===== config.mk =====
export PLATFORM = asap7
export DESIGN_NAME = barrel_rotator_arbiter
export DESIGN_NICKNAME = d
export VERILOG_FILES = /design/src/rtl/barrel_rotator_pkg.sv /design/src/rtl/parameterized_barrel_rotator.sv /design/src/rtl/rr_arbiter.sv /design/src/rtl/barrel_rotator_arbiter.sv
export SDC_FILE = /design/constraint.sdc
export NUM_CORES = 1
export LEC_CHECK = 0
export BUFFER_PORTS_ARGS = -buffer_cell BUFx2_ASAP7_75t_R
export CAP_MARGIN = 25
export CORE_MARGIN = 2.5
export CORE_UTILIZATION = 43
export CORNER = TC
export DETAILED_ROUTE_END_ITERATION = 7
export PLACE_DENSITY_LB_ADDON = 0.05
export SLEW_MARGIN = 10
export SYNTH_ARGS = -nofsm -noshare
export SYNTH_HDL_FRONTEND = slang
export SYNTH_SLANG_ARGS = --single-unit

===== constraint.sdc =====
# times in ps, capacitances in fF
create_clock -name clk -period 590 [get_ports clk]
set_clock_uncertainty 15 [all_clocks]
set_input_delay 88.5 -clock clk [delete_from_list [all_inputs] [get_ports clk]]
set_output_delay 88.5 -clock clk [all_outputs]
set_load 2 [all_outputs]

===== src/rtl/barrel_rotator_pkg.sv =====
// Shared constants and types for the barrel rotator arbiter.
// The optional statistics port set is enabled by BARREL_ROTATOR_ARB_STATS_EN.
package barrel_rotator_pkg;

  localparam logic ROT_RIGHT = 1'b0;
  localparam logic ROT_LEFT  = 1'b1;

  localparam int unsigned STATS_WIDTH = 16;

  typedef enum logic {
    EMPTY = 1'b0,
    FULL  = 1'b1
  } out_state_e;

endpackage


===== src/rtl/parameterized_barrel_rotator.sv =====
// Combinational log-depth barrel rotator; dir 0 rotates right, 1 rotates left.
module parameterized_barrel_rotator
  import barrel_rotator_pkg::*;
#(
  parameter int unsigned DATA_WIDTH  = 32,
  parameter int unsigned SHIFT_WIDTH = $clog2(DATA_WIDTH)
) (
  input  logic [DATA_WIDTH-1:0]  data_i,
  input  logic [SHIFT_WIDTH-1:0] amount_i,
  input  logic                   dir_i,
  output logic [DATA_WIDTH-1:0]  data_o
);

  function automatic logic [DATA_WIDTH-1:0] rotate_by(input logic [DATA_WIDTH-1:0] x,
                                                      input int unsigned           r,
                                                      input logic                  dir);
    logic [2*DATA_WIDTH-1:0] dbl;
    dbl = {x, x};
    if (dir == ROT_LEFT) begin
      dbl       = dbl << r;
      rotate_by = dbl[2*DATA_WIDTH-1:DATA_WIDTH];
    end else begin
      dbl       = dbl >> r;
      rotate_by = dbl[DATA_WIDTH-1:0];
    end
  endfunction

  logic [DATA_WIDTH-1:0] stage [SHIFT_WIDTH+1];

  assign stage[0] = data_i;

  // Each stage rotates by 2^s reduced mod width, so non-power-of-2 widths compose correctly.
  for (genvar s = 0; s < int'(SHIFT_WIDTH); s++) begin : g_stage
    localparam int unsigned STEP = (32'(1) << s) % DATA_WIDTH;
    assign stage[s+1] = amount_i[s] ? rotate_by(stage[s], STEP, dir_i) : stage[s];
  end

  assign data_o = stage[SHIFT_WIDTH];

endmodule


===== src/rtl/rr_arbiter.sv =====
// Combinational round-robin arbiter: first request at or above ptr, wrapping.
module rr_arbiter #(
  parameter int unsigned NUM_REQ  = 4,
  parameter int unsigned ID_WIDTH = $clog2(NUM_REQ)
) (
  input  logic [NUM_REQ-1:0]  req_i,
  input  logic [ID_WIDTH-1:0] ptr_i,
  output logic [NUM_REQ-1:0]  grant_c_o,
  output logic [ID_WIDTH-1:0] grant_idx_c_o,
  output logic                any_valid_c_o
);

  logic [ID_WIDTH-1:0] cand;
  logic                found;

  always_comb begin
    grant_c_o     = '0;
    grant_idx_c_o = '0;
    cand          = '0;
    found         = 1'b0;
    for (int unsigned k = 0; k < NUM_REQ; k++) begin
      cand = ID_WIDTH'((32'(ptr_i) + k) % NUM_REQ);
      if (!found && req_i[cand]) begin
        found         = 1'b1;
        grant_idx_c_o = cand;
      end
    end
    if (found) grant_c_o[grant_idx_c_o] = 1'b1;
    any_valid_c_o = found;
  end

endmodule


===== src/rtl/barrel_rotator_arbiter.sv =====
// Round-robin sharing of one barrel rotator across NUM_REQ requesters, one output register.
// Define BARREL_ROTATOR_ARB_STATS_EN to add stall_count / grant_total counters.
module barrel_rotator_arbiter
  import barrel_rotator_pkg::*;
#(
  parameter int unsigned NUM_REQ     = 4,
  parameter int unsigned DATA_WIDTH  = 32,
  parameter int unsigned SHIFT_WIDTH = $clog2(DATA_WIDTH),
  parameter int unsigned ID_WIDTH    = $clog2(NUM_REQ)
) (
  input  logic                           clk,
  input  logic                           rst,
  input  logic [NUM_REQ-1:0]             req_valid,
  output logic [NUM_REQ-1:0]             req_ready,
  input  logic [NUM_REQ*DATA_WIDTH-1:0]  req_data,
  input  logic [NUM_REQ*SHIFT_WIDTH-1:0] req_amount,
  input  logic [NUM_REQ-1:0]             req_dir,
  output logic                           out_valid,
  input  logic                           out_ready,
  output logic [DATA_WIDTH-1:0]          out_data,
  output logic [ID_WIDTH-1:0]            out_id
`ifdef BARREL_ROTATOR_ARB_STATS_EN
  ,
  output logic [STATS_WIDTH-1:0]         stall_count,
  output logic [STATS_WIDTH-1:0]         grant_total
`endif
);

  out_state_e            state_q, state_d;
  logic [ID_WIDTH-1:0]   rr_ptr_q, rr_ptr_d;
  logic [DATA_WIDTH-1:0] data_q, data_d;
  logic [ID_WIDTH-1:0]   id_q, id_d;

  logic [NUM_REQ-1:0]     grant;
  logic [ID_WIDTH-1:0]    grant_idx;
  logic                   any_valid;
  logic                   can_accept;
  logic                   accept;
  logic [DATA_WIDTH-1:0]  sel_data;
  logic [SHIFT_WIDTH-1:0] sel_amount;
  logic                   sel_dir;
  logic [SHIFT_WIDTH-1:0] eff_amount;
  logic [DATA_WIDTH-1:0]  rot_data;

  rr_arbiter #(
    .NUM_REQ  (NUM_REQ),
    .ID_WIDTH (ID_WIDTH)
  ) u_arb (
    .req_i         (req_valid),
    .ptr_i         (rr_ptr_q),
    .grant_c_o     (grant),
    .grant_idx_c_o (grant_idx),
    .any_valid_c_o (any_valid)
  );

  assign can_accept = (state_q == EMPTY) | out_ready;
  assign accept     = any_valid & can_accept;
  assign req_ready  = grant & {NUM_REQ{can_accept}};

  // One-hot operand mux in front of the shared rotator.
  always_comb begin
    sel_data   = '0;
    sel_amount = '0;
    sel_dir    = ROT_RIGHT;
    for (int unsigned i = 0; i < NUM_REQ; i++) begin
      if (grant[i]) begin
        sel_data   = sel_data | req_data[i*DATA_WIDTH +: DATA_WIDTH];
        sel_amount = sel_amount | req_amount[i*SHIFT_WIDTH +: SHIFT_WIDTH];
        sel_dir    = sel_dir | req_dir[i];
      end
    end
  end

  // Collapses to a wire when DATA_WIDTH is a power of two.
  assign eff_amount = SHIFT_WIDTH'(32'(sel_amount) % DATA_WIDTH);

  parameterized_barrel_rotator #(
    .DATA_WIDTH  (DATA_WIDTH),
    .SHIFT_WIDTH (SHIFT_WIDTH)
  ) u_rot (
    .data_i   (sel_data),
    .amount_i (eff_amount),
    .dir_i    (sel_dir),
    .data_o   (rot_data)
  );

  always_comb begin
    state_d  = state_q;
    rr_ptr_d = rr_ptr_q;
    data_d   = data_q;
    id_d     = id_q;
    if (accept) begin
      rr_ptr_d = (grant_idx == ID_WIDTH'(NUM_REQ - 1)) ? '0 : grant_idx + ID_WIDTH'(1);
      data_d   = rot_data;
      id_d     = grant_idx;
    end
    case (state_q)
      EMPTY:   if (accept) state_d = FULL;
      FULL:    if (out_ready && !accept) state_d = EMPTY;
      default: state_d = EMPTY;
    endcase
  end

  always_ff @(posedge clk or posedge rst) begin
    if (rst) begin
      state_q  <= EMPTY;
      rr_ptr_q <= '0;
      data_q   <= '0;
      id_q     <= '0;
    end else begin
      state_q  <= state_d;
      rr_ptr_q <= rr_ptr_d;
      data_q   <= data_d;
      id_q     <= id_d;
    end
  end

  assign out_valid = (state_q == FULL);
  assign out_data  = data_q;
  assign out_id    = id_q;

`ifdef BARREL_ROTATOR_ARB_STATS_EN
  logic [STATS_WIDTH-1:0] stall_q, stall_d;
  logic [STATS_WIDTH-1:0] gtot_q, gtot_d;

  // Stall count saturates; grant total wraps.
  always_comb begin
    stall_d = stall_q;
    gtot_d  = gtot_q;
    if ((state_q == FULL) && !out_ready && (stall_q != '1)) stall_d = stall_q + STATS_WIDTH'(1);
    if (accept) gtot_d = gtot_q + STATS_WIDTH'(1);
  end

  always_ff @(posedge clk or posedge rst) begin
    if (rst) begin
      stall_q <= '0;
      gtot_q  <= '0;
    end else begin
      stall_q <= stall_d;
      gtot_q  <= gtot_d;
    end
  end

  assign stall_count = stall_q;
  assign grant_total = gtot_q;
`endif

endmodule


===== asap7_excerpts/config.mk =====
# Excerpt of asap7/config.mk
# A value set with ?= is a default, which the design's own settings replace.
export DONT_USE_CELLS          = *x1p*_ASAP7* *xp*_ASAP7*
export DONT_USE_CELLS          += SDF* ICG*
export MIN_ROUTING_LAYER       ?= M2
export MIN_CLK_ROUTING_LAYER   ?= M4
export MAX_ROUTING_LAYER       ?= M7

===== asap7_excerpts/tech.lef =====
# Excerpt of asap7/lef/asap7_tech_1x_201209.lef
LAYER M2
  TYPE ROUTING ;
  DIRECTION HORIZONTAL ;
  WIDTH 0.018 ;
  PITCH 0.045 0.036 ;
END M2
LAYER M3
  TYPE ROUTING ;
  DIRECTION VERTICAL ;
  PITCH 0.036 ;
  WIDTH 0.018 ;
END M3
LAYER M4
  TYPE ROUTING ;
  DIRECTION HORIZONTAL ;
  PITCH 0.048 ;
  WIDTH 0.024 ;
END M4
LAYER M5
  TYPE ROUTING ;
  DIRECTION VERTICAL ;
  PITCH 0.048 ;
  WIDTH 0.024 ;
END M5
LAYER M6
  TYPE ROUTING ;
  DIRECTION HORIZONTAL ;
  PITCH 0.064 ;
  WIDTH 0.032 ;
END M6
LAYER M7
  TYPE ROUTING ;
  DIRECTION VERTICAL ;
  PITCH 0.064 ;
  WIDTH 0.032 ;
  TYPE ROUTING ;
  DIRECTION VERTICAL ;
END M7
# Excerpt of asap7/lef/asap7sc7p5t_28_R_1x_220121a.lef
SITE asap7sc7p5t
  CLASS CORE ;
  SIZE 0.054 BY 0.270 ;
END asap7sc7p5t

===== asap7_excerpts/setRC.tcl =====
# Excerpt of asap7/setRC.tcl
# Resistance in kohm and capacitance in fF, per um of wire. Final timing uses extracted values instead.
set_layer_rc -layer M2 -resistance 4.62311E-02 -capacitance 1.84542E-01
set_layer_rc -layer M3 -resistance 3.63251E-02 -capacitance 1.53955E-01
set_layer_rc -layer M4 -resistance 2.03083E-02 -capacitance 1.89434E-01
set_layer_rc -layer M5 -resistance 1.93005E-02 -capacitance 1.71593E-01
set_layer_rc -layer M6 -resistance 1.18619E-02 -capacitance 1.76146E-01
set_layer_rc -layer M7 -resistance 1.25311E-02 -capacitance 1.47030E-01
set_wire_rc -signal -resistance 3.23151E-02 -capacitance 1.73323E-01
set_wire_rc -clock -resistance 5.13971E-02 -capacitance 1.44549E-01

===== asap7_excerpts/cells.lib =====
/* Excerpt of the cell library that the flow read, with its values unchanged. Cells: for some kinds
   of gate, the type with the most instances after synthesis of the first run. It also covers part
   of the worst setup path after synthesis of the first run. Delay tables are given for some arcs of
   that path, cut to the rows and columns near its slews and loads. Where several tables fit an
   arc's edges, the slowest sets its delay; tables that set no delay on this path are left out.
   Units and nominal conditions, the same in each file, are given once. Everything else is left out.
   */
/* asap7/lib/NLDM/asap7sc7p5t_AO_RVT_TT_nldm_211120.lib.gz */
library (asap7sc7p5t_AO_RVT_TT_nldm_211120) {
  delay_model : table_lookup;
  capacitive_load_unit (1,ff);
  leakage_power_unit : "1pW";
  time_unit : "1ps";
  voltage_unit : "1V";
  nom_temperature : 25;
  nom_voltage : 0.7;
  operating_conditions (PVT_0P7V_25C) {
    process : 1;
    temperature : 25;
    voltage : 0.7;
  }
  lu_table_template (delay_template_7x7_x1) {
    variable_1 : input_net_transition;
    variable_2 : total_output_net_capacitance;
  }
  cell (AO21x1_ASAP7_75t_R) {
    area : 0.08748;
    leakage_power () {
      value : 121.333;
    }
    pin (Y) {
      direction : output;
      function : "(A1 * A2) + (B)";
      timing () {
        related_pin : "A1";
        timing_sense : positive_unate;
        timing_type : combinational;
        cell_fall (delay_template_7x7_x1) {
          index_1 ("5, 10, 20, 40");
          index_2 ("0.72, 1.44, 2.88");
          values ( \
            "19.7031, 22.7409, 27.9998", \
            "21.1685, 24.2102, 29.479", \
            "24.4273, 27.4572, 32.7291", \
            "29.9196, 33.0527, 38.3962" \
          );
        }
      }
    }
    pin (A1) {
      direction : input;
      capacitance : 0.556025;
      rise_capacitance : 0.556025;
      fall_capacitance : 0.547479;
    }
    pin (A2) {
      direction : input;
      capacitance : 0.57002;
      rise_capacitance : 0.57002;
      fall_capacitance : 0.56961;
    }
    pin (B) {
      direction : input;
      capacitance : 0.570737;
      rise_capacitance : 0.56451;
      fall_capacitance : 0.570737;
    }
  }
}
/* asap7/lib/NLDM/asap7sc7p5t_INVBUF_RVT_TT_nldm_220122.lib.gz */
library (asap7sc7p5t_INVBUF_RVT_TT_nldm_211120) {
  lu_table_template (delay_template_7x7_x1) {
    variable_1 : input_net_transition;
    variable_2 : total_output_net_capacitance;
  }
  cell (BUFx2_ASAP7_75t_R) {
    area : 0.0729;
    leakage_power () {
      value : 136.426;
    }
    pin (Y) {
      direction : output;
      function : "A";
    }
    pin (A) {
      direction : input;
      capacitance : 0.534279;
      rise_capacitance : 0.534279;
      fall_capacitance : 0.53423;
    }
  }
  cell (BUFx3_ASAP7_75t_R) {
    area : 0.08748;
    pin (Y) {
      direction : output;
      function : "A";
      timing () {
        related_pin : "A";
        timing_sense : positive_unate;
        timing_type : combinational;
        cell_fall (delay_template_7x7_x1) {
          index_1 ("10, 20, 40");
          index_2 ("5.76, 11.52");
          values ( \
            "24.3236, 30.9962", \
            "27.9728, 34.4761", \
            "34.4179, 41.1153" \
          );
        }
      }
    }
    pin (A) {
      direction : input;
      capacitance : 0.62959;
      rise_capacitance : 0.62959;
      fall_capacitance : 0.629566;
    }
  }
  cell (INVx1_ASAP7_75t_R) {
    area : 0.04374;
    pin (Y) {
      direction : output;
      function : "!A";
      timing () {
        related_pin : "A";
        timing_sense : negative_unate;
        timing_type : combinational;
        cell_fall (delay_template_7x7_x1) {
          index_1 ("5, 10, 20");
          index_2 ("0.72, 1.44");
          values ( \
            "6.00518, 8.39622", \
            "7.71302, 10.1596", \
            "10.1061, 13.3743" \
          );
        }
      }
    }
    pin (A) {
      direction : input;
      capacitance : 0.619928;
      rise_capacitance : 0.619928;
      fall_capacitance : 0.619647;
    }
  }
}
/* asap7/lib/NLDM/asap7sc7p5t_OA_RVT_TT_nldm_211120.lib.gz */
library (asap7sc7p5t_OA_RVT_TT_nldm_211120) {
  lu_table_template (delay_template_7x7_x1) {
    variable_1 : input_net_transition;
    variable_2 : total_output_net_capacitance;
  }
  cell (OA211x2_ASAP7_75t_R) {
    area : 0.11664;
    pin (Y) {
      direction : output;
      function : "(A1 * B * C) + (A2 * B * C)";
      timing () {
        related_pin : "C";
        timing_sense : positive_unate;
        timing_type : combinational;
        when : "(A1 * A2 * B)";
        cell_fall (delay_template_7x7_x1) {
          index_1 ("5, 10");
          index_2 ("1.44, 2.88");
          values ( \
            "37.0058, 41.0607", \
            "38.6479, 42.7264" \
          );
        }
      }
    }
    pin (A1) {
      direction : input;
      capacitance : 0.488092;
      rise_capacitance : 0.483123;
      fall_capacitance : 0.488092;
    }
    pin (A2) {
      direction : input;
      capacitance : 0.516908;
      rise_capacitance : 0.516651;
      fall_capacitance : 0.516908;
    }
    pin (B) {
      direction : input;
      capacitance : 0.393812;
      rise_capacitance : 0.393812;
      fall_capacitance : 0.387549;
    }
    pin (C) {
      direction : input;
      capacitance : 0.404454;
      rise_capacitance : 0.404454;
      fall_capacitance : 0.395856;
    }
  }
  cell (OA21x2_ASAP7_75t_R) {
    area : 0.10206;
    leakage_power () {
      value : 177.822;
    }
    pin (Y) {
      direction : output;
      function : "(A1 * B) + (A2 * B)";
    }
    pin (A1) {
      direction : input;
      capacitance : 0.554684;
      rise_capacitance : 0.547145;
      fall_capacitance : 0.554684;
    }
    pin (A2) {
      direction : input;
      capacitance : 0.584891;
      rise_capacitance : 0.583924;
      fall_capacitance : 0.584891;
    }
    pin (B) {
      direction : input;
      capacitance : 0.572654;
      rise_capacitance : 0.572654;
      fall_capacitance : 0.565111;
    }
  }
  cell (OA22x2_ASAP7_75t_R) {
    area : 0.1458;
    pin (Y) {
      direction : output;
      function : "(A1 * B1) + (A1 * B2) + (A2 * B1) + (A2 * B2)";
      timing () {
        related_pin : "B1";
        timing_sense : positive_unate;
        timing_type : combinational;
        when : "(A1 * A2 * !B2)";
        cell_fall (delay_template_7x7_x1) {
          index_1 ("5, 10, 20");
          index_2 ("1.44, 2.88");
          values ( \
            "26.0231, 29.5218", \
            "27.3442, 30.8742", \
            "29.9379, 33.4518" \
          );
        }
      }
    }
    pin (A1) {
      direction : input;
      capacitance : 0.547235;
      rise_capacitance : 0.540577;
      fall_capacitance : 0.547235;
    }
    pin (A2) {
      direction : input;
      capacitance : 0.585863;
      rise_capacitance : 0.585863;
      fall_capacitance : 0.585277;
    }
    pin (B1) {
      direction : input;
      capacitance : 0.500152;
      rise_capacitance : 0.500072;
      fall_capacitance : 0.500152;
    }
    pin (B2) {
      direction : input;
      capacitance : 0.554659;
      rise_capacitance : 0.554659;
      fall_capacitance : 0.547861;
    }
  }
}
/* asap7/lib/NLDM/asap7sc7p5t_SIMPLE_RVT_TT_nldm_211120.lib.gz */
library (asap7sc7p5t_SIMPLE_RVT_TT_nldm_211120) {
  lu_table_template (delay_template_7x7_x1) {
    variable_1 : input_net_transition;
    variable_2 : total_output_net_capacitance;
  }
  cell (OR4x1_ASAP7_75t_R) {
    area : 0.10206;
    pin (Y) {
      direction : output;
      function : "(A) + (B) + (C) + (D)";
      timing () {
        related_pin : "A";
        timing_sense : positive_unate;
        timing_type : combinational;
        cell_fall (delay_template_7x7_x1) {
          index_1 ("5, 10, 20");
          index_2 ("0.72, 1.44, 2.88");
          values ( \
            "31.7586, 35.8419, 42.4204", \
            "32.5444, 36.6141, 43.2247", \
            "34.8746, 38.9533, 45.5377" \
          );
        }
      }
    }
    pin (A) {
      direction : input;
      capacitance : 0.596175;
      rise_capacitance : 0.596175;
      fall_capacitance : 0.592498;
    }
    pin (B) {
      direction : input;
      capacitance : 0.551855;
      rise_capacitance : 0.541074;
      fall_capacitance : 0.551855;
    }
    pin (C) {
      direction : input;
      capacitance : 0.547777;
      rise_capacitance : 0.537029;
      fall_capacitance : 0.547777;
    }
    pin (D) {
      direction : input;
      capacitance : 0.567232;
      rise_capacitance : 0.554792;
      fall_capacitance : 0.567232;
    }
  }
}

After elaboration in Yosys (flattened, before gate mapping) --
Index checks and enable logic that the tools add are counted.
Operators by class: add/subtract/negate cells 4, $lt $le $gt $ge 6, equal/unequal tests 1, mux-type cells 44, bitwise logic cells 13, reductions and logical operators 9
Operator list (number):
- $mux 32 | 13
- $or 32x32->32 | 3
- $mux 5 | 4
- $lt 2x3->1 const B | 5
- $mux 1 | 15
- $or 5x5->5 | 3
- $mux 2 | 5
- $bmux 1 s2 | 4
- $logic_and 1x1->1 | 5
- $add 2x1->2 const B | 2
- $add 2x2->2 const B | 2
- $and 4x4->4 | 1
- $logic_not 1->1 | 4
- $mux 4 | 1
- $or 1x1->1 | 4
- $demux 1 s2 | 1
- $eq 2x2->1 const B | 1
- $ge 2x1->1 const B | 1
- $pmux 1 s2 | 1
- $and 1x1->1 | 1
- $not 1->1 | 1
Storage, ports and cells: bits in registers 37, bits of input ports 159, output and inout port bits 39

Depth between registers and ports, before layout --
Gate-level depths: netlist of the first run.
depth in word-level cells 33, mapped depth 15

By module --
Synthesis of the first run repeated with hierarchy kept, for this count alone.
Second synthesis, totals: cell total of the unflattened synthesis 882, area, all modules 102.643 um^2
Modules (own cells, without submodules):
- parameterized_barrel_rotator | instances 1, cells each 593, area each 63.890 um^2, sequential area each 0.000 um^2
- barrel_rotator_arbiter | instances 1, cells each 256, area each 35.663 um^2, sequential area each 14.026 um^2
- rr_arbiter | instances 1, cells each 33, area each 3.091 um^2, sequential area each 0.000 um^2

Worst setup path before layout of the first run --
No wires, ideal clock.
path kind in2reg, from in req_valid[1], to reg data_q[23], in the netlist out_data[23], setup time 8.7 ps, data arrival time 482.6 ps, required time 566.3 ps, slack 83.7 ps, stages 13, path buffers 2, cell sequence INVx1 > OA211x2 > OA21x2 > AO32x1 > BUFx3 > BUFx3 > OR4x1 > OA22x2 > AO21x1 > AO21x1 > AO33x2 > OR3x1 > OA222x2
On the way: cells in the longest elaborated chain, start to end 33, elaborated cells between the ends (all ways) 59, classes of those cells order compare: 2; mux: 40; bitwise: 10; reduce/logical: 7
RTL lines:
- from (decl) | RTL line barrel_rotator_arbiter.sv:13 | input logic [NUM_REQ-1:0] req_valid,
- $bmux 1 s2 | RTL line rr_arbiter.sv:23 | if (!found && req_i[cand]) begin
- $mux 1 (not written as such) | RTL line rr_arbiter.sv:23
- $mux 1 | RTL line rr_arbiter.sv:23
- $logic_not 1->1 | RTL line rr_arbiter.sv:23
- $logic_and 1x1->1 | RTL line rr_arbiter.sv:23
- $mux 1 | RTL line rr_arbiter.sv:23
- $logic_not 1->1 | RTL line rr_arbiter.sv:23
- $logic_and 1x1->1 | RTL line rr_arbiter.sv:23
- [16 not listed]
- $mux 32 | RTL line parameterized_barrel_rotator.sv:19 | if (dir == ROT_LEFT) begin
- $mux 32 | RTL line parameterized_barrel_rotator.sv:35 | assign stage[s+1] = amount_i[s] ? rotate_by(stage[s], STEP, dir_i) : stage[s];
- $mux 32 | RTL line parameterized_barrel_rotator.sv:19
- $mux 32 | RTL line parameterized_barrel_rotator.sv:35
- $mux 32 | RTL line parameterized_barrel_rotator.sv:19
- $mux 32 | RTL line parameterized_barrel_rotator.sv:35
- $mux 32 | RTL line parameterized_barrel_rotator.sv:19
- $mux 32 (2 in a row) | RTL line parameterized_barrel_rotator.sv:35
- to (signal assigned) | RTL line barrel_rotator_arbiter.sv:113 | data_q <= data_d;
- to (decl) | RTL line barrel_rotator_arbiter.sv:31 | logic [DATA_WIDTH-1:0] data_q, data_d;
Parallel ways exist; a longest one is shown, timed or not. The select of a mux whose other input is x is not followed. A chain may end at the register's enable or synchronous reset.

Worst setup path in the final report of the first run --
from reg rr_ptr_q[1], to reg data_q[18], in the netlist out_data[18]
On the way: cells in the longest elaborated chain, start to end 33, elaborated cells between the ends (all ways) 62, classes of those cells add/sub: 3; order compare: 2; mux: 40; bitwise: 10; reduce/logical: 7
RTL lines:
- from (decl) | RTL line barrel_rotator_arbiter.sv:30 | logic [ID_WIDTH-1:0] rr_ptr_q, rr_ptr_d;
- from (signal assigned) | RTL line barrel_rotator_arbiter.sv:112 | rr_ptr_q <= rr_ptr_d;
- parallel branches: the longest is 33 deep, another holds $lt 2x3->1
Parallel ways; which one is timed is not known. The select of a mux whose other input is x is not followed.

Use of the excerpt's cells after synthesis of the first run --
Cells by type:
- AO21x1 | number 157, area 13.734 um^2
- BUFx2 | number 90, area 6.561 um^2
- OA21x2 | number 78, area 7.961 um^2
- OA211x2 | number 64, area 7.465 um^2
- OA22x2 | number 63, area 9.185 um^2
- INVx1 | number 43, area 1.881 um^2
- OR4x1 | number 29, area 2.960 um^2
- BUFx3 | number 9, area 0.787 um^2
- types not in the excerpt (28) | number 398, area 59.501 um^2
- total | number 931, area 110.035 um^2

Worst setup path after synthesis of the first run, arc by arc --
No wires, ideal clock.
Launch: path kind in2reg, input arrival 88.5 ps
Arcs:
- INVx1 | arc A to Y, edge in and out rise to fall, slew at the input 0.0 ps, fanout 2, load 0.94 fF, cell delay 5.0 ps
- OA211x2 | arc C to Y, edge in and out fall to fall, slew at the input 7.4 ps, fanout 2, load 1.76 fF, cell delay 38.7 ps
- OA21x2 | arc A1 to Y, edge in and out fall to fall, slew at the input 16.7 ps, fanout 10, load 5.03 fF, cell delay 34.6 ps
- AO32x1 | arc A3 to Y, edge in and out fall to fall, slew at the input 23.1 ps, fanout 4, load 2.58 fF, cell delay 42.7 ps
- BUFx3 | arc A to Y, edge in and out fall to fall, slew at the input 23.9 ps, fanout 10, load 5.96 fF, cell delay 29.4 ps
- BUFx3 | arc A to Y, edge in and out fall to fall, slew at the input 18.1 ps, fanout 10, load 5.88 fF, cell delay 27.4 ps
- OR4x1 | arc A to Y, edge in and out fall to fall, slew at the input 17.8 ps, fanout 2, load 1.07 fF, cell delay 36.3 ps
- OA22x2 | arc B1 to Y, edge in and out fall to fall, slew at the input 16.5 ps, fanout 1, load 0.55 fF, cell delay 26.9 ps
- AO21x1 | arc A1 to Y, edge in and out fall to fall, slew at the input 9.1 ps, fanout 5, load 2.39 fF, cell delay 27.4 ps
- AO21x1 | arc A1 to Y, edge in and out fall to fall, slew at the input 20.7 ps, fanout 2, load 0.94 fF, cell delay 25.5 ps
- AO33x2 | arc B1 to Y, edge in and out fall to fall, slew at the input 11.4 ps, fanout 1, load 0.55 fF, cell delay 37.1 ps
- OR3x1 | arc C to Y, edge in and out fall to fall, slew at the input 12.5 ps, fanout 2, load 1.05 fF, cell delay 31.3 ps
- OA222x2 | arc C2 to Y, edge in and out fall to fall, slew at the input 14.2 ps, fanout 1, load 0.56 fF, cell delay 31.8 ps
End of the path: data arrival time 482.6 ps, required time 566.3 ps, slack 83.7 ps

==> flow_summary.yaml, run 1 <==
outcome:
  outcome: "finished, final reports clean"
pwr:
  ir_drop_mv: 4.61
  p_sw_share_pct: 46.7
  power.leakage_nw: 95.7
  combPwrFrac_pct: 88.8
  p_seq_share_pct: 8.4
  intPower_uw: 925
  clock_power_share_pct: 2.8
  switchingPower_uw: 810
  power_density_nw_per_um2: 13800
yosys:
  synth_flop_cell: "DFFASRHQNx1"
  syn-mean-instance-area_um2: 0.118
  yosysSeqAreaShare_pct: 12.7
  synth_cells: 931
  synth_cell_types: 36
  ys_async_sr_fraction_pct: 100
  ys_warn_count: 1
  synth_top_area_cell: "DFFASRHQNx1"
  ys_seq_elements: 37
  synthesis.area_um2: 110
  synth_area_leaders: "DFFASRHQNx1, AO21x1, AO32x1"
  synth.top_cell.area_share_pct: 12.7
sta:
  hold_violations: 0
  slew_viol_final: 0
  setup_tns_ps: 0
  max_freq_mhz: 1810
  rsz0062_at_grt: "false"
  setup_viol: 0
  holdWs_ps: 40.3
  fin_crit_sh_pct: 93.6
  worstMarginPinSlew_ps: 136
  fin_crit_ps: 553
  slew_headroom_pct: 57.5
  setup_ws_ps: 37.5
layout:
  fin_area_um2: 125
  drive_gt1_share_pct: 58.3
  syn_to_final_growth_pct: 13.9
  n_antenna_cell: 0
  nNetsFinal: 1260
  stdcell_count: 1217
route:
  viasPerCell: 9.66
  firstDrtPassIters: 4
  drc: 0
  drt_wl_total_mm: 4.12
  drt_first_iter_violations: 428
  postRouteAntennaNets: 0
  num_vias: 11754
  avgRoutedWirePerCell_um: 3.39
setup_path:
  r2r_end: "out_data[18]"
  cp.required_ps: 629
  worstSetupStartpointType: "flop"
  worstSetupStartpoint: "rr_ptr_q[1]"
  path_max_fanout: 28
  reg2reg_slack_ps: 37
  r2r_start: "rr_ptr_q[1]"
  worstPathArrival_ps: 591
  endpoint: "out_data[18]"
  ff2ff_path_depth: 12
  worstSetupPathType: "reg2reg"
  end_kind: "flop"
floorplan:
  fp.coreArea_um2: 249
  start_util_pct: 44.1
  io_pins: 198
  die_w_um: 21.0
  die_h_um: 21.0
  die_area_um2: 441
  rows: 58
cts:
  cts_tree: "built"
  clock_latency_ps: 58
  clock-root-buffer: "BUFx4"
  clockBufferDepth: 2
  clk_pin_slew_worst_paths_ps: 23
  clock-sinks: 37
  postCtsHoldBufs: 0
  htreeDepth: 2
  post_cts_resized: 0
  cts_setup_buffers: 0
  numCtsBuffers: 5
placement:
  port_buffers: 197
  place_congestion: 0.606
  hpwlAfterDp_mm: 3.23
  placedCellCount: 1210
  placed_area_um2: 125
  place_ws_ps: 21.3
global_route:
  grt_use_total_pct: 10.6
  grt_pass1_vias: 10013
  overflow: 0
  grt_max_degree: 49
  grt_pass1_wl_mm: 5.90
job:
  drv_cap: 0
worst_hold_path:
  hp-class: "in2reg"
kinds of logic (layout without fill, tap and decap cells):
group,Yosys count,in the layout,synth area share [%]
simple gates,174,174,14.3
other cells,1,37,0.0398
buf+inv,155,289,10.2
compound gates,564,564,62.7
flops,37,37,12.7
synth_stat cells, drive strengths merged (5+ instances only):
| cell | count |
|---|---|
| AO33 | 19 |
| OA222 | 32 |
| OA22 | 63 |
| AO21 | 158 |
| AND3 | 15 |
| AO221 | 12 |
| NAND2 | 8 |
| OA31 | 31 |
| OR4 | 29 |
| OA21 | 78 |
| AND4 | 5 |
| INV | 44 |
| BUF | 111 |
| AO32 | 88 |
| DFFASRHQN | 37 |
| OR2 | 74 |
| OR3 | 15 |
| OA211 | 64 |
| AND2 | 26 |
flip-flops by register name (all words and copies together) (netlist names):
register,flops
out_id,2
rr_ptr_q,2
out_data,32
out_valid,1
routing by layer:
metal  routed length [um]  GRT usage [%]
M5                    256           4.00
M7                      0              0
M3                   1810           19.4
M2                   1360           22.3
M6                      0              0
M4                    697           6.19
worst max-delay path: stages, from the launching register on:
cell	delay [ps]
DFFASRHQNx1	90
AND3x1	27
AO221x1	50
BUFx6f	38
OA31x2	37
OA21x2	25
OR2x2	33
OA211x2	36
OR3x1	46
AO32x1	40
AO32x1	31
OR2x2	26
OA222x2	31
area by class of cell:
cell class / instances / area (um2)
fill: 1455 / 124
inverter: 44 / 1.94
clock buffer: 6 / 0.714
clock inverter: 1 / 0.0729
tap: 116 / 3.38
sequential: 37 / 14.0
tie: 37 / 1.62
timing repair buffer: 238 / 18.9
multi-input combinational: 738 / 84.7
metrics by stage:
step	power, mW	util [%]
6_report	1.73	50.3
3_3_place_gp	1.67	49.9
4_1_cts	1.71	50.3
5_1_grt	1.79	50.3
3_5_place_dp	1.66	49.9
2_1_floorplan	1.45	-
how the worst min path moves through the flow:
stage / from / endpoint / depth (start not counted)
after floorplan: out_id[0] / out_id[0] / 1
after global placement: out_id[0] / out_id[0] / 1
after detailed placement: out_id[0] / out_id[0] / 1
after CTS: out_ready / out_valid / 3
after global routing: out_ready / out_valid / 3
final: out_ready / out_valid / 3
cells in the final DEF (no fill, tap or decap), drive strengths merged, types with 2 or more instances in the layout:
master,synthesis,final
BUF,111,244
AO21,158,158
AO32,88,88
OA21,78,78
OR2,74,74
OA211,64,64
OA22,63,63
INV,44,45
DFFASRHQN,37,37
TIEHI,1,37
OA222,32,32
OA31,31,31
OR4,29,29
AND2,26,26
AO33,19,19
OR3,15,15
AND3,15,15
AO221,12,12
NAND2,8,8
AND4,5,5
AOI221,3,3
OAI21,3,3
AO211,3,3
AO31,3,3
AOI22,2,2
AO222,2,2
NOR2,2,2
power groups by stage:
stage	registers, mW	logic [mW]	clock network [mW]
after global routing	0.147	1.59	0.0516
final	0.145	1.54	0.0485
after floorplan	0.144	1.30	0
after global placement	0.147	1.52	0
after CTS	0.145	1.52	0.0492
after detailed placement	0.147	1.52	0
Note: power is estimated with default switching activity, not from simulation.
==> run 2, diff against run 1 <==
--- a/config.mk
+++ b/config.mk
@@ -8,10 +8,11 @@
 export BUFFER_PORTS_ARGS = -buffer_cell BUFx2_ASAP7_75t_R
 export CAP_MARGIN = 25
 export CORE_MARGIN = 2.5
-export CORE_UTILIZATION = 43
+export CORE_UTILIZATION = 45
 export CORNER = TC
 export DETAILED_ROUTE_END_ITERATION = 7
 export PLACE_DENSITY_LB_ADDON = 0.05
+export REMOVE_ABC_BUFFERS = 1
 export SLEW_MARGIN = 10
 export SYNTH_ARGS = -nofsm -noshare
 export SYNTH_HDL_FRONTEND = slang
==> flow_summary.yaml, run 2 (synthesis results as in run 1) <==
cts:
  clk_pin_slew_worst_paths_ps: 27
  post_cts_resized: 0
  htreeDepth: 2
  postCtsHoldBufs: 0
  cts_setup_buffers: 0
  clock-sinks: 37
  clock-root-buffer: "BUFx4"
  clock_latency_ps: 60
  numCtsBuffers: 5
  cts_tree: "built"
  clockBufferDepth: 2
layout:
  mostFrequentLayoutCell: "BUFx2"
  final_cell_mix: "BUFx2, AO21x1, AO32x1"
  n_antenna_cell: 0
  syn_to_final_growth_pct: 15.7
  drive_gt1_share_pct: 58.9
  largest_reg_flops: 32
  nNetsFinal: 1275
sta:
  setup_viol: 0
  fin_crit_sh_pct: 94.3
  slew_viol_final: 0
  hold_violations: 0
  fin_crit_ps: 556
  worstMarginPinSlew_ps: 124
  setup_ws_ps: 33.9
  rsz0062_at_grt: "false"
  slew_headroom_pct: 61.3
  max_freq_mhz: 1800
global_route:
  overflow: 0
  grt_pass1_vias: 10025
  grt_pass1_wl_mm: 5.78
  grt_max_degree: 38
  grt_use_total_pct: 10.5
route:
  viasPerCell: 9.46
  drt_first_iter_violations: 439
  firstDrtPassIters: 4
  postRouteAntennaNets: 0
  avgRoutedWirePerCell_um: 3.23
  num_vias: 11645
  drc: 0
  drt_wl_total_mm: 3.98
placement:
  place_ws_ps: 15.1
  place_congestion: 0.590
  port_buffers: 197
  hpwlAfterDp_mm: 3.14
setup_path:
  worstSetupPathType: "reg2reg"
  worstPathArrival_ps: 597
  cp.required_ps: 631
  worstSetupStartpointType: "flop"
  path_max_fanout: 37
  end_kind: "flop"
outcome:
  outcome: "finished, final reports clean"
worst_hold_path:
  hp-class: "in2reg"
floorplan:
  die_area_um2: 426
  die_w_um: 20.6
  io_pins: 198
  rows: 57
  die_h_um: 20.6
  fp.coreArea_um2: 239
  start_util_pct: 46.0
pwr:
  power_density_nw_per_um2: 13700
  power.leakage_nw: 99.0
  power_mw: 1.75
  ir_drop_mv: 4.06
job:
  drv_cap: 0
-- run 2: cell types whose count changed in the layout (fill, tap and decap cells not counted), sizes merged --
cell / delta
BUF: +16
-- run 2: where the power goes --
group          switching, mW  internal (mW)
combinational          0.758          0.789
sequential            0.0134          0.131
clock                 0.0293         0.0303
total                  0.800          0.950
-- run 2: final timing paths --
kind	depth (start not counted)	end	startpoint	slack, ps
min	3	out_valid	out_ready	37
max in group asynchronous	3	out_data[27]	rst	478
min in group asynchronous	3	out_data[1]	rst	49
min reg2reg	1	out_id[0]	out_id[0]	40
max reg2reg	12	out_data[17]	rr_ptr_q[1]	34
max	12	out_data[17]	rr_ptr_q[1]	34
-- run 2: per-layer routing --
layer  wire length [um]  track usage [%]  vias up
M1                    -                -     4164
M2                 1350             22.3     6190
M3                 1690             18.6     1137
M4                  728             7.25      150
M5                  210             3.50        4
M6                    0                0        0
M7                    0                0        -
-- run 2: critical path, stage by stage, from the launching register on --
cell and delay, ps:
DFFASRHQNx1 90, OA211x2 46, BUFx6f 29, OA211x2 43
OA21x2 35, OR4x1 43, BUFx6f 28, OA22x2 34
AO21x1 34, AO21x1 31, AO32x1 34, OR3x1 33
OA222x2 33
-- run 2: final cells by class --
type | count | area [um2]
inverters | 44 | 1.94
flip-flops and latches | 37 | 14.0
tie cells | 37 | 1.62
well taps | 114 | 3.32
repair buffers | 253 | 20.7
clock buffers | 7 | 0.919
clock inverters | 1 | 0.0875
fillers | 1363 | 112
multi-input cells | 738 | 84.7
-- run 2: stage by stage --
| stage | hold slack (ps) | TNS [ps] | instance area, um2 | util [%] | instances |
|---|---|---|---|---|---|
| CTS | 34.9 | 0 | 127 | 53.2 | 1231 |
| finish | 36.7 | 0 | 127 | 53.2 | 1231 |
| detailed placement | 42.5 | 0 | 126 | 52.8 | 1223 |
| global placement | 41.3 | 0 | 126 | 52.8 | 1223 |
| floorplan | 40.2 | -4684 | 102 | - | 856 |
| global route | 36.0 | 0 | 127 | 53.2 | 1231 |
==> run 3, diff against run 2 <==
--- a/config.mk
+++ b/config.mk
@@ -16,4 +16,6 @@
 export SLEW_MARGIN = 10
 export SYNTH_ARGS = -nofsm -noshare
 export SYNTH_HDL_FRONTEND = slang
+export SYNTH_HIERARCHICAL = 1
+export SYNTH_MINIMUM_KEEP_SIZE = 0
 export SYNTH_SLANG_ARGS = --single-unit
==> flow_summary.yaml, run 3 <==
outcome:
  outcome: "complete, but fails checks"
  violations: "negative setup slack"
layout:
  syn_to_final_growth_pct: 28.4
  mostFrequentLayoutCell: "BUFx2"
  drive_gt1_share_pct: 57.9
  stdcell_count: 1300
  largest_reg_flops: 32
  n_antenna_cell: 0
  nNetsFinal: 1348
  utilization_pct: 59.1
  final_cell_mix: "BUFx2, BUFx3, OA211x2"
sta:
  hold_violations: 0
  fin_crit_ps: 600
  setup_viol: 17
  slew_viol_final: 0
  slew_headroom_pct: 48.2
  fin_crit_sh_pct: 102
  max_freq_mhz: 1670
  setup_ws_ps: -9.51
  holdWs_ps: 47.2
  rsz0062_at_grt: "true"
  worstMarginPinSlew_ps: 166
yosys:
  synthesis.area_um2: 103
  ys_seq_elements: 37
  synth_area_leaders: "DFFASRHQNx1, OA211x2, AO221x1"
  yosysMostFrequentCell: "OA211x2"
  synth_flop_cell: "DFFASRHQNx1"
  ys_warn_count: 34
  synth_cell_types: 39
  ys_async_sr_fraction_pct: 100
  syn-mean-instance-area_um2: 0.116
  yosysSeqAreaShare_pct: 13.7
  synth_top_area_cell: "DFFASRHQNx1"
  synth.top_cell.area_share_pct: 13.7
  ys_top_cells_by_count: "OA211x2, INVx1, BUFx2"
  synth_cells: 882
floorplan:
  die_w_um: 20.1
  die_area_um2: 404
  io_pins: 198
  rows: 55
  die_h_um: 20.1
  start_util_pct: 46.0
  fp.coreArea_um2: 223
job:
  drv_cap: 0
setup_path:
  worstPathArrival_ps: 636
  cp.required_ps: 626
  r2r_start: "rr_ptr_q[0]"
  worstSetupStartpointType: "flop"
  path_max_fanout: 8
  reg2reg_slack_ps: -10
  end_kind: "flop"
  worstSetupStartpoint: "rr_ptr_q[0]"
  worstSetupPathType: "reg2reg"
route:
  postRouteAntennaNets: 0
  num_vias: 10586
  drt_first_iter_violations: 531
  drc: 0
  firstDrtPassIters: 4
  viasPerCell: 8.14
  drt_wl_total_mm: 3.32
  avgRoutedWirePerCell_um: 2.55
cts:
  htreeDepth: 2
  clk_pin_slew_worst_paths_ps: 25
  postCtsHoldBufs: 0
  clock-root-buffer: "BUFx4"
  clock-sinks: 37
  clock_latency_ps: 58
  clockBufferDepth: 2
  cts_tree: "built"
  numCtsBuffers: 5
placement:
  hpwlAfterDp_mm: 2.68
  port_buffers: 197
  placedCellCount: 1271
  place_congestion: 0.632
pwr:
  power.leakage_nw: 103
  ir_drop_mv: 3.38
  power_density_nw_per_um2: 13200
global_route:
  grt_use_total_pct: 9.28
  overflow: 0
  grt_max_degree: 73
  grt_pass1_wl_mm: 4.98
  grt_pass1_vias: 9330
worst_hold_path:
  hp-class: "in2async"
==> run 3: repair_timing <==
item | 4_1_cts | 5_1_grt
gates cloned | 4 | 0
pin swaps | 6 | 19
resized for setup | 11 | 12
setup buffers | 7 | 10
setup endpoints to repair | 32 | 30
==> run 3: logic make-up (layout without fill, tap and decap cells) <==
family                    count (synthesis)  count (layout)  share of synthesized area, %
DFF                                      37              37                          13.7
xor gates and xnor gates                  1               1                         0.156
other                                     1              37                        0.0426
buffers and inverters                   161             432                          10.3
AOI/OAI and AO/OA                       420             420                          53.2
and+or+nand+nor                         262             263                          22.7
==> run 3: layout make-up <==
type                            instances  area (um2)
Fill cell                            1345        91.2
Multi-Input combinational cell        684        78.4
Timing Repair Buffer                  352        30.1
Sequential cell                        37        14.0
Inverter                               72        3.35
Tap cell                              110        3.21
Tie cell                               37        1.62
Clock buffer                            8       0.991
==> run 3: report_power, final <==
group	total, mW	switching [mW]	internal, mW
Combinational	1.53	0.726	0.802
Clock	0.0562	0.0250	0.0311
Sequential	0.155	0.0253	0.130
==> run 3: critical path, stage by stage, from the launching register on <==
cell         delay [ps]
DFFASRHQNx1          71
INVx3                25
AOI21x1              13
AO21x1               24
AO21x1               25
AND2x4               25
AO22x2               28
AO221x2              53
BUFx6f               31
OR2x2                25
OA211x2              34
OR3x1                38
BUFx3                24
AO33x2               39
AO221x1              33
AO22x1               27
AO221x1              31
OA21x2               24
==> run 3: worst paths after layout <==
path,end,cells past startpoint
worst max-delay path,out_data[15],17
worst min-delay path,out_id[1],3
worst max register to register,out_data[15],17
worst min register to register,out_data[31],2
max in group asynchronous,out_data[23],3
min in group clk,out_valid,3
==> run 3: stage by stage <==
stage,total power [mW],cell area (um2),setup TNS [ps],setup slack (ps)
finish,1.74,132,-88.4,-9.51
detailed placement,1.63,128,-562,-30.2
floorplan,1.26,96.9,-13262,-431
global placement,1.62,128,-503,-26.9
CTS,1.70,130,-2.59,-1.09
global route,1.81,132,-334,-17.3
==> run 3: per-layer routing <==
layer	up-vias	share of wire, %	track usage, %	wire length (um)
M7	-	0	0	0
M6	0	0	0	0
M5	2	6.2	3.57	206
M4	124	14	4.47	476
M3	802	44	17.2	1460
M2	5597	35	20.2	1170
M1	4061	-	-	-
